--- config.mk ---
export PLATFORM = ihp-sg13g2
export DESIGN_NAME = fan_pwm_tach_mc
export DESIGN_NICKNAME = d
export VERILOG_FILES = /design/src/rtl/fan_pkg.sv /design/src/rtl/fan_tach_ch.sv /design/src/rtl/fan_pwm_tach_mc.sv
export SDC_FILE = /design/constraint.sdc
export NUM_CORES = 1
export LEC_CHECK = 0
export BUFFER_PORTS_ARGS = -buffer_cell sg13g2_buf_1
export CAP_MARGIN = 0
export CORE_MARGIN = 25
export CORE_UTILIZATION = 56
export CTS_CLUSTER_DIAMETER = 100
export DETAILED_ROUTE_END_ITERATION = 8
export PLACE_DENSITY = 0.83
export SYNTH_ARGS = -nofsm -noshare
export SYNTH_HDL_FRONTEND = slang
export SYNTH_HIERARCHICAL = 1
export SYNTH_SLANG_ARGS = --single-unit
--- constraint.sdc ---
create_clock -name i_clk -period 1.3 [get_ports i_clk]
set_input_delay 0.195 -clock i_clk [delete_from_list [all_inputs] [get_ports i_clk]]
set_output_delay 0.195 -clock i_clk [all_outputs]
set_load 0.02 [all_outputs]
--- src/rtl/fan_pkg.sv ---
// Shared constants and helpers for the multi-channel fan PWM / tach controller.
`timescale 1ns/1ps
`default_nettype none

package fan_pkg;

  localparam int DEF_PWM_W    = 8;
  localparam int DEF_TACH_W   = 11;
  localparam int DEF_TACH_MAX = 'h3FF;

  // Common duty presets for an 8-bit duty field.
  localparam logic [DEF_PWM_W-1:0] FAN_PCT_0   = 8'd0;
  localparam logic [DEF_PWM_W-1:0] FAN_PCT_25  = 8'd64;
  localparam logic [DEF_PWM_W-1:0] FAN_PCT_50  = 8'd128;
  localparam logic [DEF_PWM_W-1:0] FAN_PCT_75  = 8'd192;
  localparam logic [DEF_PWM_W-1:0] FAN_PCT_100 = 8'd255;

  // Ceiling log2, never below 1 so it can size a vector directly.
  function automatic int fan_clog2(input int value);
    int res;
    res = 0;
    for (int i = 0; i < 31; i++) begin
      if ((1 << i) < value) res = i + 1;
    end
    return (res < 1) ? 1 : res;
  endfunction

endpackage

`default_nettype wire

--- src/rtl/fan_tach_ch.sv ---
// One tach channel: synchroniser, glitch filter, edge detect, window counter and stall qualifier.
`timescale 1ns/1ps
`default_nettype none

module fan_tach_ch
  import fan_pkg::*;
#(
  parameter int TACH_W    = DEF_TACH_W,
  parameter int TACH_MAX  = DEF_TACH_MAX,
  parameter int FILT_CYC  = 4,
  parameter int STALL_WIN = 3
) (
  input  logic              clk,
  input  logic              rst_n,
  input  logic              tach,
  input  logic              win_tick,
  input  logic              update,
  input  logic              fan_on,
  input  logic [TACH_W-1:0] stall_thr,
  output logic [TACH_W-1:0] tach_cnt,
  output logic              present,
  output logic              stall
);

  localparam int FW = fan_clog2(FILT_CYC + 1);
  localparam int LW = fan_clog2(STALL_WIN + 1);
  localparam logic [FW-1:0]     FILT_LAST = FW'(FILT_CYC - 1);
  localparam logic [LW-1:0]     LOW_MAX   = LW'(STALL_WIN);
  localparam logic [TACH_W-1:0] CNT_MAX   = TACH_W'(TACH_MAX);

  logic              sync1;
  logic              sync2;
  logic              filt;
  logic              filt_d;
  logic [FW-1:0]     stab;
  logic [TACH_W-1:0] win_cnt;
  logic [LW-1:0]     low_cnt;
  logic [LW-1:0]     low_inc;
  logic              edge_pulse;
  logic              low_win;

  assign edge_pulse = filt & ~filt_d;
  assign low_win    = win_cnt < stall_thr;
  assign low_inc    = (low_cnt == LOW_MAX) ? LOW_MAX : low_cnt + LW'(1);

  // The filtered level only follows the synchronised input once it has
  // disagreed for FILT_CYC consecutive cycles.
  always_ff @(posedge clk or negedge rst_n) begin
    if (!rst_n) begin
      sync1  <= 1'b0;
      sync2  <= 1'b0;
      filt   <= 1'b0;
      filt_d <= 1'b0;
      stab   <= '0;
    end else begin
      sync1  <= tach;
      sync2  <= sync1;
      filt_d <= filt;
      if (sync2 == filt) begin
        stab <= '0;
      end else if (stab == FILT_LAST) begin
        filt <= sync2;
        stab <= '0;
      end else begin
        stab <= stab + FW'(1);
      end
    end
  end

  // An edge coinciding with the window boundary belongs to the new window.
  always_ff @(posedge clk or negedge rst_n) begin
    if (!rst_n) begin
      win_cnt <= '0;
    end else if (win_tick) begin
      win_cnt <= TACH_W'(edge_pulse);
    end else if (edge_pulse && (win_cnt != CNT_MAX)) begin
      win_cnt <= win_cnt + TACH_W'(1);
    end
  end

  always_ff @(posedge clk or negedge rst_n) begin
    if (!rst_n) begin
      tach_cnt <= '0;
      present  <= 1'b0;
      stall    <= 1'b0;
      low_cnt  <= '0;
    end else if (update) begin
      tach_cnt <= win_cnt;
      present  <= |win_cnt;
      if (!fan_on) begin
        low_cnt <= '0;
        stall   <= 1'b0;
      end else if (low_win) begin
        low_cnt <= low_inc;
        stall   <= (low_inc == LOW_MAX);
      end else begin
        low_cnt <= '0;
        stall   <= 1'b0;
      end
    end
  end

endmodule

`default_nettype wire

--- src/rtl/fan_pwm_tach_mc.sv ---
// Multi-channel fan controller: shared PWM period counter, per-fan PWM compare and tach monitor.
`timescale 1ns/1ps
`default_nettype none

module fan_pwm_tach_mc
  import fan_pkg::*;
#(
  parameter int NUM_FANS  = 4,
  parameter int PWM_W     = DEF_PWM_W,
  parameter int TACH_W    = DEF_TACH_W,
  parameter int TACH_MAX  = DEF_TACH_MAX,
  parameter int FILT_CYC  = 4,
  parameter int STALL_WIN = 3
) (
  input  logic                       i_clk,
  input  logic                       i_rst_n,
  input  logic                       i_pwm_tick,
  input  logic                       i_win_tick,
  input  logic [PWM_W-1:0]           i_pwm_period,
  input  logic [NUM_FANS*PWM_W-1:0]  i_pwm_duty,
  input  logic [TACH_W-1:0]          i_stall_thr,
  input  logic [NUM_FANS-1:0]        i_fan_tach,
  output logic [NUM_FANS-1:0]        o_pwm,
  output logic [NUM_FANS*TACH_W-1:0] o_tach_cnt,
  output logic                       o_tach_valid,
  output logic [NUM_FANS-1:0]        o_fan_present,
  output logic [NUM_FANS-1:0]        o_fan_stall,
  output logic                       o_fan_fail_any
);

  logic [PWM_W-1:0]    pwm_cnt;
  logic [NUM_FANS-1:0] pwm_next;
  logic [NUM_FANS-1:0] fan_on;
  logic                seen_win;
  logic                win_update;

  // Wrap on >= so that lowering the period below the current count still
  // returns to zero on the next tick.
  always_ff @(posedge i_clk or negedge i_rst_n) begin
    if (!i_rst_n) begin
      pwm_cnt <= '0;
    end else if (i_pwm_tick) begin
      pwm_cnt <= (pwm_cnt >= i_pwm_period) ? '0 : pwm_cnt + PWM_W'(1);
    end
  end

  // The first window after reset is partial and never published.
  assign win_update = i_win_tick & seen_win;

  generate
    for (genvar n = 0; n < NUM_FANS; n++) begin : g_ch
      logic [PWM_W-1:0] duty;
      assign duty        = i_pwm_duty[n*PWM_W +: PWM_W];
      assign fan_on[n]   = |duty;
      assign pwm_next[n] = fan_on[n] && ((duty >= i_pwm_period) || (pwm_cnt < duty));

      fan_tach_ch #(
        .TACH_W    (TACH_W),
        .TACH_MAX  (TACH_MAX),
        .FILT_CYC  (FILT_CYC),
        .STALL_WIN (STALL_WIN)
      ) u_tach (
        .clk       (i_clk),
        .rst_n     (i_rst_n),
        .tach      (i_fan_tach[n]),
        .win_tick  (i_win_tick),
        .update    (win_update),
        .fan_on    (fan_on[n]),
        .stall_thr (i_stall_thr),
        .tach_cnt  (o_tach_cnt[n*TACH_W +: TACH_W]),
        .present   (o_fan_present[n]),
        .stall     (o_fan_stall[n])
      );
    end
  endgenerate

  always_ff @(posedge i_clk or negedge i_rst_n) begin
    if (!i_rst_n) begin
      o_pwm        <= '0;
      o_tach_valid <= 1'b0;
      seen_win     <= 1'b0;
    end else begin
      o_pwm        <= pwm_next;
      o_tach_valid <= win_update;
      if (i_win_tick) seen_win <= 1'b1;
    end
  end

  assign o_fan_fail_any = |o_fan_stall;

endmodule

`default_nettype wire
## After elaboration in Yosys (flattened, before gate mapping)

Index checks and enable logic that the tools add are counted.

| storage, ports and cells | value |
|---|---|
| register bits | 146 |
| bits of input ports | 59 |
| output and inout bits | 58 |

| cells by class | value |
|---|---|
| add/subtract/negate cells | 13 |
| magnitude comparators | 13 |
| equality and inequality tests | 20 |
| multiplexer cells | 37 |
| bitwise logic cells | 13 |
| reductions and logical operators | 29 |

Operators by type and width:

| operator | number |
|---|---|
| $mux W11 | 8 |
| $add A11 B1 Y11 const B | 4 |
| $lt A11 B11 Y1 | 4 |
| $ne A11 B10 Y1 const B | 4 |
| $reduce_or A11 Y1 | 4 |
| $ge A8 B8 Y1 | 5 |
| $lt A8 B8 Y1 | 4 |
| $reduce_or A8 Y1 | 4 |
| $mux W2 | 12 |
| $mux W3 | 8 |
| $eq A2 B2 Y1 const B | 8 |
| $add A3 B1 Y3 const B | 4 |
| $eq A3 B2 Y1 const B | 4 |
| $add A2 B1 Y2 const B | 4 |
| $add A8 B1 Y8 const B | 1 |
| $logic_and A1 B1 Y1 | 8 |
| $mux W1 | 8 |
| $mux W8 | 1 |
| $not A1 Y1 | 8 |
| $reduce_and A2 Y1 | 4 |
| $reduce_bool A2 Y1 | 4 |
| $and A1 B1 Y1 | 5 |
| $eq A1 B1 Y1 | 4 |
| $logic_or A1 B1 Y1 | 4 |
| $reduce_or A4 Y1 | 1 |

## Depth between registers and ports, before layout

Gate-level depths: netlist of the first run.

| depth | value |
|---|---|
| depth after elaboration | 5 |
| gate-level depth with buffers | 7 |
| gate-level depth less buffers | 7 |

## By module

Netlist of the first run, hierarchy kept.

Modules (own cells, without submodules):

| module | times used | cells each | area each (µm²) | sequential area each (µm²) |
|---|---|---|---|---|
| fan_tach_ch | 4 | 166 | 2981.0 | 1616.6 |
| fan_pwm_tach_mc | 1 | 263 | 3136.3 | 685.8 |

## Worst setup path before layout of the first run

No wires, ideal clock.

| path | value |
|---|---|
| path type | flip-flop to flip-flop |
| from | register g_ch[0].u_tach.win_cnt[2] |
| to | register g_ch[0].u_tach.win_cnt[2] |
| library setup time | 0.126 ns |
| data arrival time | 1.026 ns |
| setup slack | 0.148 ns |
| stages on the path, launching flop included | 6 |
| period minus slack after synthesis | 1.152 ns |
| path through | dfrbpq_1 > nand4_1 > or3_1 > o21ai_1 > or3_1 > a21oi_1 |

| on the way | value |
|---|---|
| word-level cells in the longest chain between the ends | 3 |

RTL lines:

| element | line | source |
|---|---|---|
| start: declaration | fan_tach_ch.sv:36 | `logic [TACH_W-1:0] win_cnt;` |
| start signal: assignment | fan_tach_ch.sv:75 | `win_cnt <= TACH_W'(edge_pulse);` |
| start signal: assignment | fan_tach_ch.sv:77 | `win_cnt <= win_cnt + TACH_W'(1);` |
| $add A11 B1 Y11 or $ne A11 B10 Y1 (tied branches) | fan_tach_ch.sv:77, fan_tach_ch.sv:76 |  |
| $mux W11 or $logic_and A1 B1 Y1 (tied branches) | fan_tach_ch.sv:76 | `end else if (edge_pulse && (win_cnt != CNT_MAX)) begin` |
| $mux W11 or $reduce_bool A2 Y1 (tied branches) | n/a |  |

Parallel ways exist; a longest one is shown, timed or not. The select of a mux whose other input is x is not followed.
A chain may end at the register's enable or synchronous reset.

## Worst setup path after layout of the first run

| path | value |
|---|---|
| from | register g_ch[0].u_tach.win_cnt[3] |
| to | register g_ch[0].u_tach.win_cnt[8] |

The elaborated chain is that of the path after synthesis.

==> impl_metrics.ini, run 1 <==
[clock_tree]
clockBufferDepth = 3
cts_tree = built
cts_root_buf = buf_8
cts_buffers = 49
cts-htree-levels = 5
cts_sinks = 146
clock_latency_ps = 370
clkTransAtPathRegs_ps = 30

[layout]
antennaDiodeCount = 0
area_growth_pct = 22.92
stdcell_area_um2 = 18510
drive_above_1_share_pct = 8.889
fin_nets = 1262
fill_cells = 1133

[detailed_routing]
antenna_left = 0
routed_wl_mm = 33.25
viasPerCell = 6.507
routedWlPerCell_um = 27.37
wl_metal4_mm = 1.854
firstDrtPassIters = 5
drc = 0
vias = 7906
wl_metal2_mm = 17.55
initialDrtViolationCount = 603
routed.top_layer = Metal5
wl_metal3_mm = 13.84

[worst_hold_path]
hold_class = in -> reg

[worst_setup_path]
worstPathRequired_ps = 1540
endpoint_kind = register
crit_fanout = 5
path_class = reg -> reg
start_kind = register
arrival_ps = 1520

[die]
nWellTaps = 0
dieArea_um2 = 45790
die_h_um = 214.0
fp.dieW_um = 214.0
core_um2 = 25910
rows = 42
floorplan.initialDensity_pct = 58.13
pin_count = 117

[synthesis]
ys_ff_latch = 146
seq_area_frac_synth_pct = 47.49
ys_warn_count = 7
yosysTopAreaCell = dfrbpq_1
avgSynthCellArea_um2 = 16.25
netlist.area_leader.share_pct = 47.49
netlist_area_um2 = 15060
synth_nets = 986
synthTopCellsByArea = dfrbpq_1 47%, mux2_1 5.8%, nand2b_1 5.5%
synth.distinct_cells = 39
syn_inst = 927

[run_status]
failed_checks = max-fanout violations
status = finished with violations

[timing]
period_needed_ps = 1280
finalMaxSlewViolations = 0
post-route-period-util_pct = 98.44
tightest_slew_ps = 368.4
drv_fanout = 1
hold_violations = 0
relSlewSlack_pct = 85.31
worst_slack_ps = 20.29
fin_hold_ws_ps = 120.1
skew_ps = 4.191
setup_viol = 0
fmax_mhz = 781.4

[run]
maxCapViolations = 0

[power]
ir_drop_uv = 8497
power_mw = 14.89
power_density_nw_per_um2 = 804.1
p_leak_nw = 600.4

[global_routing]
grt_pass1_vias = 7676
grt_max_degree = 17
grt_pass1_wl_mm = 51.75
grt_usage_pct = 9.625
grt_remaining_overflow = 0
antenna_found_initial = 0

[place]
gp_congestion = 0.5283
post-dp-hpwl_mm = 25.33
portBuffers = 116
placed_cell_area_um2 = 16780
place_ws_ps = 52.71
## final timing paths
path / depth (start not counted) / endpoint / start / slack [ps]
setup / recovery: 6 / g_ch[0].u_tach/win_cnt[8] / g_ch[0].u_tach/win_cnt[3] / 20
min in group asynchronous: 2 / g_ch[2].u_tach/present / i_rst_n / 410
setup reg to reg: 6 / g_ch[0].u_tach/win_cnt[8] / g_ch[0].u_tach/win_cnt[3] / 20
hold reg to reg: 0 / g_ch[1].u_tach/sync2 / g_ch[1].u_tach/sync1 / 190
hold / removal: 3 / o_pwm[1] / i_pwm_duty[15] / 120
max in group asynchronous: 4 / g_ch[1].u_tach/stab[2] / i_rst_n / 530
## synth_stat cells
cell / instances
a21o_1: 10
a21oi_1: 62
a21oi_2: 1
a221oi_1: 21
a22oi_1: 24
and2_1: 2
and2_2: 1
and3_1: 16
and3_2: 1
and4_1: 6
buf_1: 13
buf_16: 2
buf_4: 1
buf_8: 3
dfrbpq_1: 146
inv_1: 78
inv_2: 2
inv_8: 2
mux2_1: 48
mux2_2: 4
nand2_1: 36
nand2b_1: 91
nand2b_2: 4
nand3_1: 14
nand3b_1: 11
nand4_1: 31
nor2_1: 86
nor2b_1: 25
nor3_1: 34
nor4_1: 20
nor4_2: 4
o21ai_1: 77
or2_1: 3
or2_2: 1
or3_1: 12
or3_2: 4
or4_1: 1
xnor2_1: 22
xor2_1: 8
## flip-flops by register name, summed over array words and instances (netlist names)
register and cells:
g_ch.u_tach/tach_cnt 44, g_ch.u_tach/win_cnt 44, g_ch.u_tach/stab 12, g_ch.u_tach/low_cnt 8, pwm_cnt 8, g_ch.u_tach/filt 4, g_ch.u_tach/filt_d 4, g_ch.u_tach/present 4
g_ch.u_tach/stall 4, g_ch.u_tach/sync1 4, g_ch.u_tach/sync2 4, o_pwm 4, o_tach_valid 1, seen_win 1
## power by group
part | switching [mW] | internal, mW
Combinational | 1.31 | 1.04
Sequential | 0.371 | 6.92
Clock | 1.56 | 3.68
Total | 3.25 | 11.6
## critical path, cell delays in order, from the launching register on
cell and delay [ps]:
dfrbpq_1 220, nand4_1 150, buf_1 150, nor4_2 290, and3_1 210, xnor2_1 90, nor2_1 50
## through the flow
stage	utilization, %	cells	setup TNS (ps)
2_1_floorplan	-	927	0
3_3_place_gp	64.72	1135	0
3_5_place_dp	64.75	1136	0
4_1_cts	71.10	1203	0
5_1_grt	71.46	1215	-123.8
6_report	71.46	1215	0
## layout make-up
cell class / count / area [um2] / share of cell area (%)
Multi-Input combinational cell: 680 / 7163 / 38.69
Sequential cell: 146 / 7154 / 38.64
Timing Repair Buffer: 244 / 2141 / 11.56
Clock buffer: 49 / 1504 / 8.124
Inverter: 82 / 475.4 / 2.568
Clock inverter: 14 / 76.20 / 0.4116
## logic make-up (layout without fill, tap and decap cells)
logic type | Yosys count | in the layout | share of synthesized area [%]
compound gates | 195 | 195 | 13.07
xor+xnor | 30 | 30 | 2.891
buf+inv | 101 | 389 | 4.952
flops | 146 | 146 | 47.49
mux | 52 | 52 | 6.313
simple gates | 403 | 403 | 25.29
## layer usage
metal | vias to the layer above | track usage (%)
Metal1 | 3976 | -
Metal4 | 2 | 0.2892
Metal3 | 339 | 14.52
Metal2 | 3589 | 24.84
Metal5 | - | 0
## placed cells by master, fill, tap and decap left out, types with 25 or more instances in the layout
cell	Yosys	routed
nor3_1	34	34
inv_1	78	92
dfrbpq_1	146	145
nor2b_1	25	25
o21ai_1	77	77
nand2b_1	91	91
nand2_1	36	36
mux2_1	48	48
buf_1	13	206
buf_8	3	51
nand4_1	31	31
a21oi_1	62	62
nor2_1	86	86
## timing repair
| action | CTS | global route |
|---|---|---|
| hold buffers | 4 | 0 |
| setup buffers | 0 | 12 |
| hold endpoints to repair | 4 | 0 |
| setup endpoints to repair | 0 | 8 |
| resized for setup | 0 | 2 |
No activity file was read; power rests on OpenSTA's default activity.
==> inputs of run 2 (changes only) <==
==> constraint.sdc (replaced) <==
create_clock -name i_clk -period 1.3 [get_ports i_clk]
set_input_delay 0.26 -clock i_clk [delete_from_list [all_inputs] [get_ports i_clk]]
set_output_delay 0.26 -clock i_clk [all_outputs]
set_load 0.02 [all_outputs]
==> impl_metrics.ini, run 2 (same netlist as run 1, synthesis figures left out) <==
[run_status]
status = finished with violations
failed_checks = max-fanout violations

[clock_tree]
cts_buffers = 49
cts_sinks = 146
cts_tree = built
postCtsResizedCells = 0
clock_latency_ps = 370
cts-htree-levels = 5
clockBufferDepth = 3
clkTransAtPathRegs_ps = 20
cts_root_buf = buf_8

[layout]
top_regs = g_ch.u_tach/tach_cnt x44, g_ch.u_tach/win_cnt x44, g_ch.u_tach/stab x12
drive_above_1_share_pct = 8.333
antennaDiodeCount = 0
final_util_pct = 70.57
area_growth_pct = 21.41
fin_nets = 1259
final_common_cell = buf_1
layout_common_cells = 209 x buf_1, 146 x dfrbpq_1, 92 x inv_1
fill_cells = 1165

[worst_hold_path]
hold_class = in -> reg

[power]
power_density_nw_per_um2 = 812.9
p_leak_nw = 611.8
power_mw = 14.86
ir_drop_uv = 14920

[run]
maxCapViolations = 0

[worst_setup_path]
worst_path_most_repeated_cell = or3_1
endpoint_kind = register
path_class = reg -> reg
slowest_stage = dfrbpq_1
crit_fanout = 6
start_kind = register
max_stage_delay_ps = 250
worstPathRequired_ps = 1530
crit_chain = nand4_1 > or3_1 > o21ai_1 > or3_1 > a21oi_1
arrival_ps = 1430
cp_num_buf_inv = 0
path_delay_family = simple AND/OR/NAND/NOR gates

[global_routing]
grt_pass1_vias = 7431
grt_remaining_overflow = 0
antenna_found_initial = 0
grt_pass1_wl_mm = 50.72
grt_usage_pct = 9.474
grt_max_degree = 17

[timing]
fmax_mhz = 832.9
drv_fanout = 1
grt_setup_unrepaired = false
finalMaxSlewViolations = 0
finalSetupTns_ps = 0
post-route-period-util_pct = 92.36
relSlewSlack_pct = 87.61
skew_ps = 21.27
setup_viol = 0
hold_violations = 0
period_needed_ps = 1201
tightest_slew_ps = 310.5

[die]
floorplan.initialDensity_pct = 58.13
rows = 42
die_h_um = 214.0
dieArea_um2 = 45790
core_um2 = 25910
pin_count = 117
nWellTaps = 0
fp.dieW_um = 214.0

[place]
post-dp-hpwl_mm = 25.06
gp_congestion = 0.5413
portBuffers = 116

[detailed_routing]
antenna_left = 0
firstDrtPassIters = 5
drc = 0
vias = 7710
routed_wl_mm = 32.94
wl_metal2_mm = 17.87
wl_metal4_mm = 1.466
routedWlPerCell_um = 27.18
initialDrtViolationCount = 625
viasPerCell = 6.361
wl_metal3_mm = 13.57
==> run 2: changes by cell type in the layout (fill, tap and decap cells not counted) <==
cell | before | now
buf_8 | 51 | 38
buf_2 | 14 | 22
buf_1 | 206 | 209
buf_4 | 2 | 1
dfrbpq_1 | 145 | 146
dfrbpq_2 | 1 | 0
==> run 2: cell type report <==
type	instances	area [um2]	share of cell area (%)
clock inverters	14	76.20	0.4167
clock buffers	49	1504	8.226
multi-input cells	680	7163	39.17
inverters	82	475.4	2.600
repair buffers	241	1914	10.47
flip-flops and latches	146	7152	39.11
==> run 2: power by group <==
group          switching, mW  total [mW]  internal (mW)
Clock                   1.59        5.26           3.68
Combinational           1.30        2.31           1.01
Sequential             0.371        7.29           6.92
Total                   3.26        14.9           11.6
==> run 2: worst reg2reg max path, stage by stage (launching register included) <==
cell,delay (ps)
dfrbpq_1,250
nand4_1,170
or3_1,200
o21ai_1,250
or3_1,150
a21oi_1,70
==> run 2: timing repair <==
action                     in CTS  in global routing
hold buffers                    4                  0
setup endpoints to repair       0                  1
setup buffers                   0                  2
hold endpoints to repair        4                  0
==> run 2: path summary, 6_finish.rpt <==
path                                           start                        end  slack, ps  cells past startpoint
setup / recovery           g_ch[1].u_tach/win_cnt[1]  g_ch[1].u_tach/win_cnt[2]        100                      5
hold / removal                        i_pwm_duty[15]                   o_pwm[1]        160                      3
setup reg to reg           g_ch[1].u_tach/win_cnt[1]  g_ch[1].u_tach/win_cnt[2]        100                      5
hold reg to reg                 g_ch[0].u_tach/sync1       g_ch[0].u_tach/sync2        190                      0
max in group asynchronous                    i_rst_n     g_ch[1].u_tach/stab[2]        620                      4
min in group asynchronous                    i_rst_n        g_ch[0].u_tach/filt        260                      2
==> run 2: metrics by stage <==
step	instance area, um2	setup WS (ps)	hold slack (ps)	std cells
3_3_place_gp	16620	56.21	185.6	1143
2_1_floorplan	15060	148.0	183.6	927
6_report	18290	99.36	160.8	1212
4_1_cts	18260	90.85	133.8	1210
5_1_grt	18290	36.11	152.4	1212
3_5_place_dp	16620	20.54	186.9	1143
==> run 2: routing by layer <==
metal   track usage (%)  share of wire, %  vias up
Metal5                0              0.10        -
Metal4          0.02892               4.5        2
Metal3            14.09                41      250
Metal2            24.96                54     3511
Metal1                -                 -     3947
==> inputs of run 3 (changes only) <==
==> constraint.sdc (replaced) <==
create_clock -name i_clk -period 1.5 [get_ports i_clk]
set_input_delay 0.3 -clock i_clk [delete_from_list [all_inputs] [get_ports i_clk]]
set_output_delay 0.3 -clock i_clk [all_outputs]
set_load 0.02 [all_outputs]
==> impl_metrics.ini, run 3 (same netlist as run 1, synthesis figures left out) <==
[run_status]
status = finished with violations
failed_checks = max-fanout violations

[layout]
layout_common_cells = 165 x buf_1, 146 x dfrbpq_1, 92 x inv_1
final_common_cell = buf_1
fill_cells = 1186
fin_nets = 1207
final_util_pct = 69.08
drive_above_1_share_pct = 8.103
top_regs = g_ch.u_tach/tach_cnt x44, g_ch.u_tach/win_cnt x44, g_ch.u_tach/stab x12
antennaDiodeCount = 0
area_growth_pct = 18.83

[worst_setup_path]
arrival_ps = 1520
path_depth = 5
path_class = reg -> reg
r2r_cells = 5
max_stage_delay_ps = 300
worstPathRequired_ps = 1750
start_kind = register
crit_fanout = 6
cp_num_buf_inv = 0
endpoint_kind = register
crit_chain = nand3b_1 > nor4_2 > and3_1 > xnor2_1 > nor2_1
slowest_stage = nor4_2
path_delay_family = simple AND/OR/NAND/NOR gates

[die]
core_um2 = 25910
rows = 42
die_h_um = 214.0
floorplan.initialDensity_pct = 58.13
fp.dieW_um = 214.0
pin_count = 117
nWellTaps = 0
dieArea_um2 = 45790

[detailed_routing]
vias = 7477
drc = 0
viasPerCell = 6.446
firstDrtPassIters = 4
antenna_left = 0
routed_wl_mm = 31.43
wl_metal4_mm = 1.435
wl_metal2_mm = 16.73
routedWlPerCell_um = 27.10
wl_metal3_mm = 13.20
initialDrtViolationCount = 528

[worst_hold_path]
worstHoldPathCells = 1
hold_class = in -> reg

[power]
p_int_mw = 10.01
p_leak_nw = 627.7
p_seq_share_pct = 49.6
p_clk_share_pct = 35.7
p_sw_mw = 2.776
ir_drop_uv = 9689
switching_share_pct = 21.71
comb_power_share_pct = 14.7
power_density_nw_per_um2 = 714.7

[timing]
relSlewSlack_pct = 86.02
drv_fanout = 1
tightest_slew_ps = 350.4
grt_setup_unrepaired = false
skew_ps = 5.258
finalMaxSlewViolations = 0
setup_viol = 0
period_needed_ps = 1270
finalSetupTns_ps = 0
fmax_mhz = 787.2
hold_violations = 0
post-route-period-util_pct = 84.69

[global_routing]
grt_usage_pct = 9.113
grt_max_degree = 17
antenna_found_initial = 0
grt_pass1_vias = 7323
grt_pass1_wl_mm = 48.96
grt_remaining_overflow = 0

[run]
maxCapViolations = 0

[clock_tree]
clockBufferDepth = 3
cts_root_buf = buf_8
cts_sinks = 146
cts_tree = built
cts-htree-levels = 5
cts_buffers = 49
clkTransAtPathRegs_ps = 30
clock_latency_ps = 370
cts_setup_buffers = 0

[place]
portBuffers = 116
post-dp-hpwl_mm = 23.99
gp_congestion = 0.5422
[run 3: power by group through the flow]
stage / logic, mW / clock network (mW) / registers [mW]
floorplan: 1.31 / 0 / 6.36
global placement: 1.81 / 0 / 6.38
detailed placement: 1.85 / 0 / 6.39
CTS: 1.87 / 4.59 / 6.36
global route: 2.08 / 4.79 / 6.41
finish: 1.87 / 4.57 / 6.35
[run 3: final timing paths]
kind / startpoint / end / slack [ps]
worst max-delay path: g_ch[3].u_tach/win_cnt[0] / g_ch[3].u_tach/win_cnt[8] / 230
worst min-delay path: i_fan_tach[1] / g_ch[1].u_tach/sync1 / 40
worst max register to register: g_ch[3].u_tach/win_cnt[0] / g_ch[3].u_tach/win_cnt[8] / 230
worst min register to register: g_ch[0].u_tach/sync1 / g_ch[0].u_tach/sync2 / 190
max in group asynchronous: i_rst_n / g_ch[0].u_tach/present / 680
min in group asynchronous: i_rst_n / g_ch[0].u_tach/sync1 / 410
[run 3: layout make-up]
type	instances	area [um2]	area share (%)
clock inverter	14	76.20	0.4258
multi-input combinational	680	7163	40.02
timing repair buffer	189	1526	8.526
sequential	146	7152	39.96
clock buffer	49	1504	8.404
inverter	82	475.4	2.656
[run 3: per-stage QoR]
step                setup slack [ps]  total power [mW]  hold slack [ps]  cell area, um2  cells
floorplan                      348.0             7.674            183.6           15060    927
global placement               235.5             8.194            184.8           16270   1094
detailed placement             189.3             8.243            186.9           16270   1094
CTS                            249.2             12.82            2.714           17880   1159
global route                   142.9             13.27            7.978           17900   1160
finish                         229.6             12.79            35.97           17900   1160
[run 3: layer usage]
| layer | track usage [%] | vias up | share of wire, % |
|---|---|---|---|
| Metal5 | 0 | - | 0.19 |
| Metal4 | 0.3471 | 6 | 4.6 |
| Metal3 | 13.86 | 249 | 42 |
| Metal2 | 23.29 | 3374 | 53 |
| Metal1 | - | 3848 | - |
[run 3: what timing repair did]
action | 4_1_cts | 5_1_grt
hold buffers | 2 | 1
endpoints found under the hold margin | 2 | 1
gates resized for setup | 0 | 0
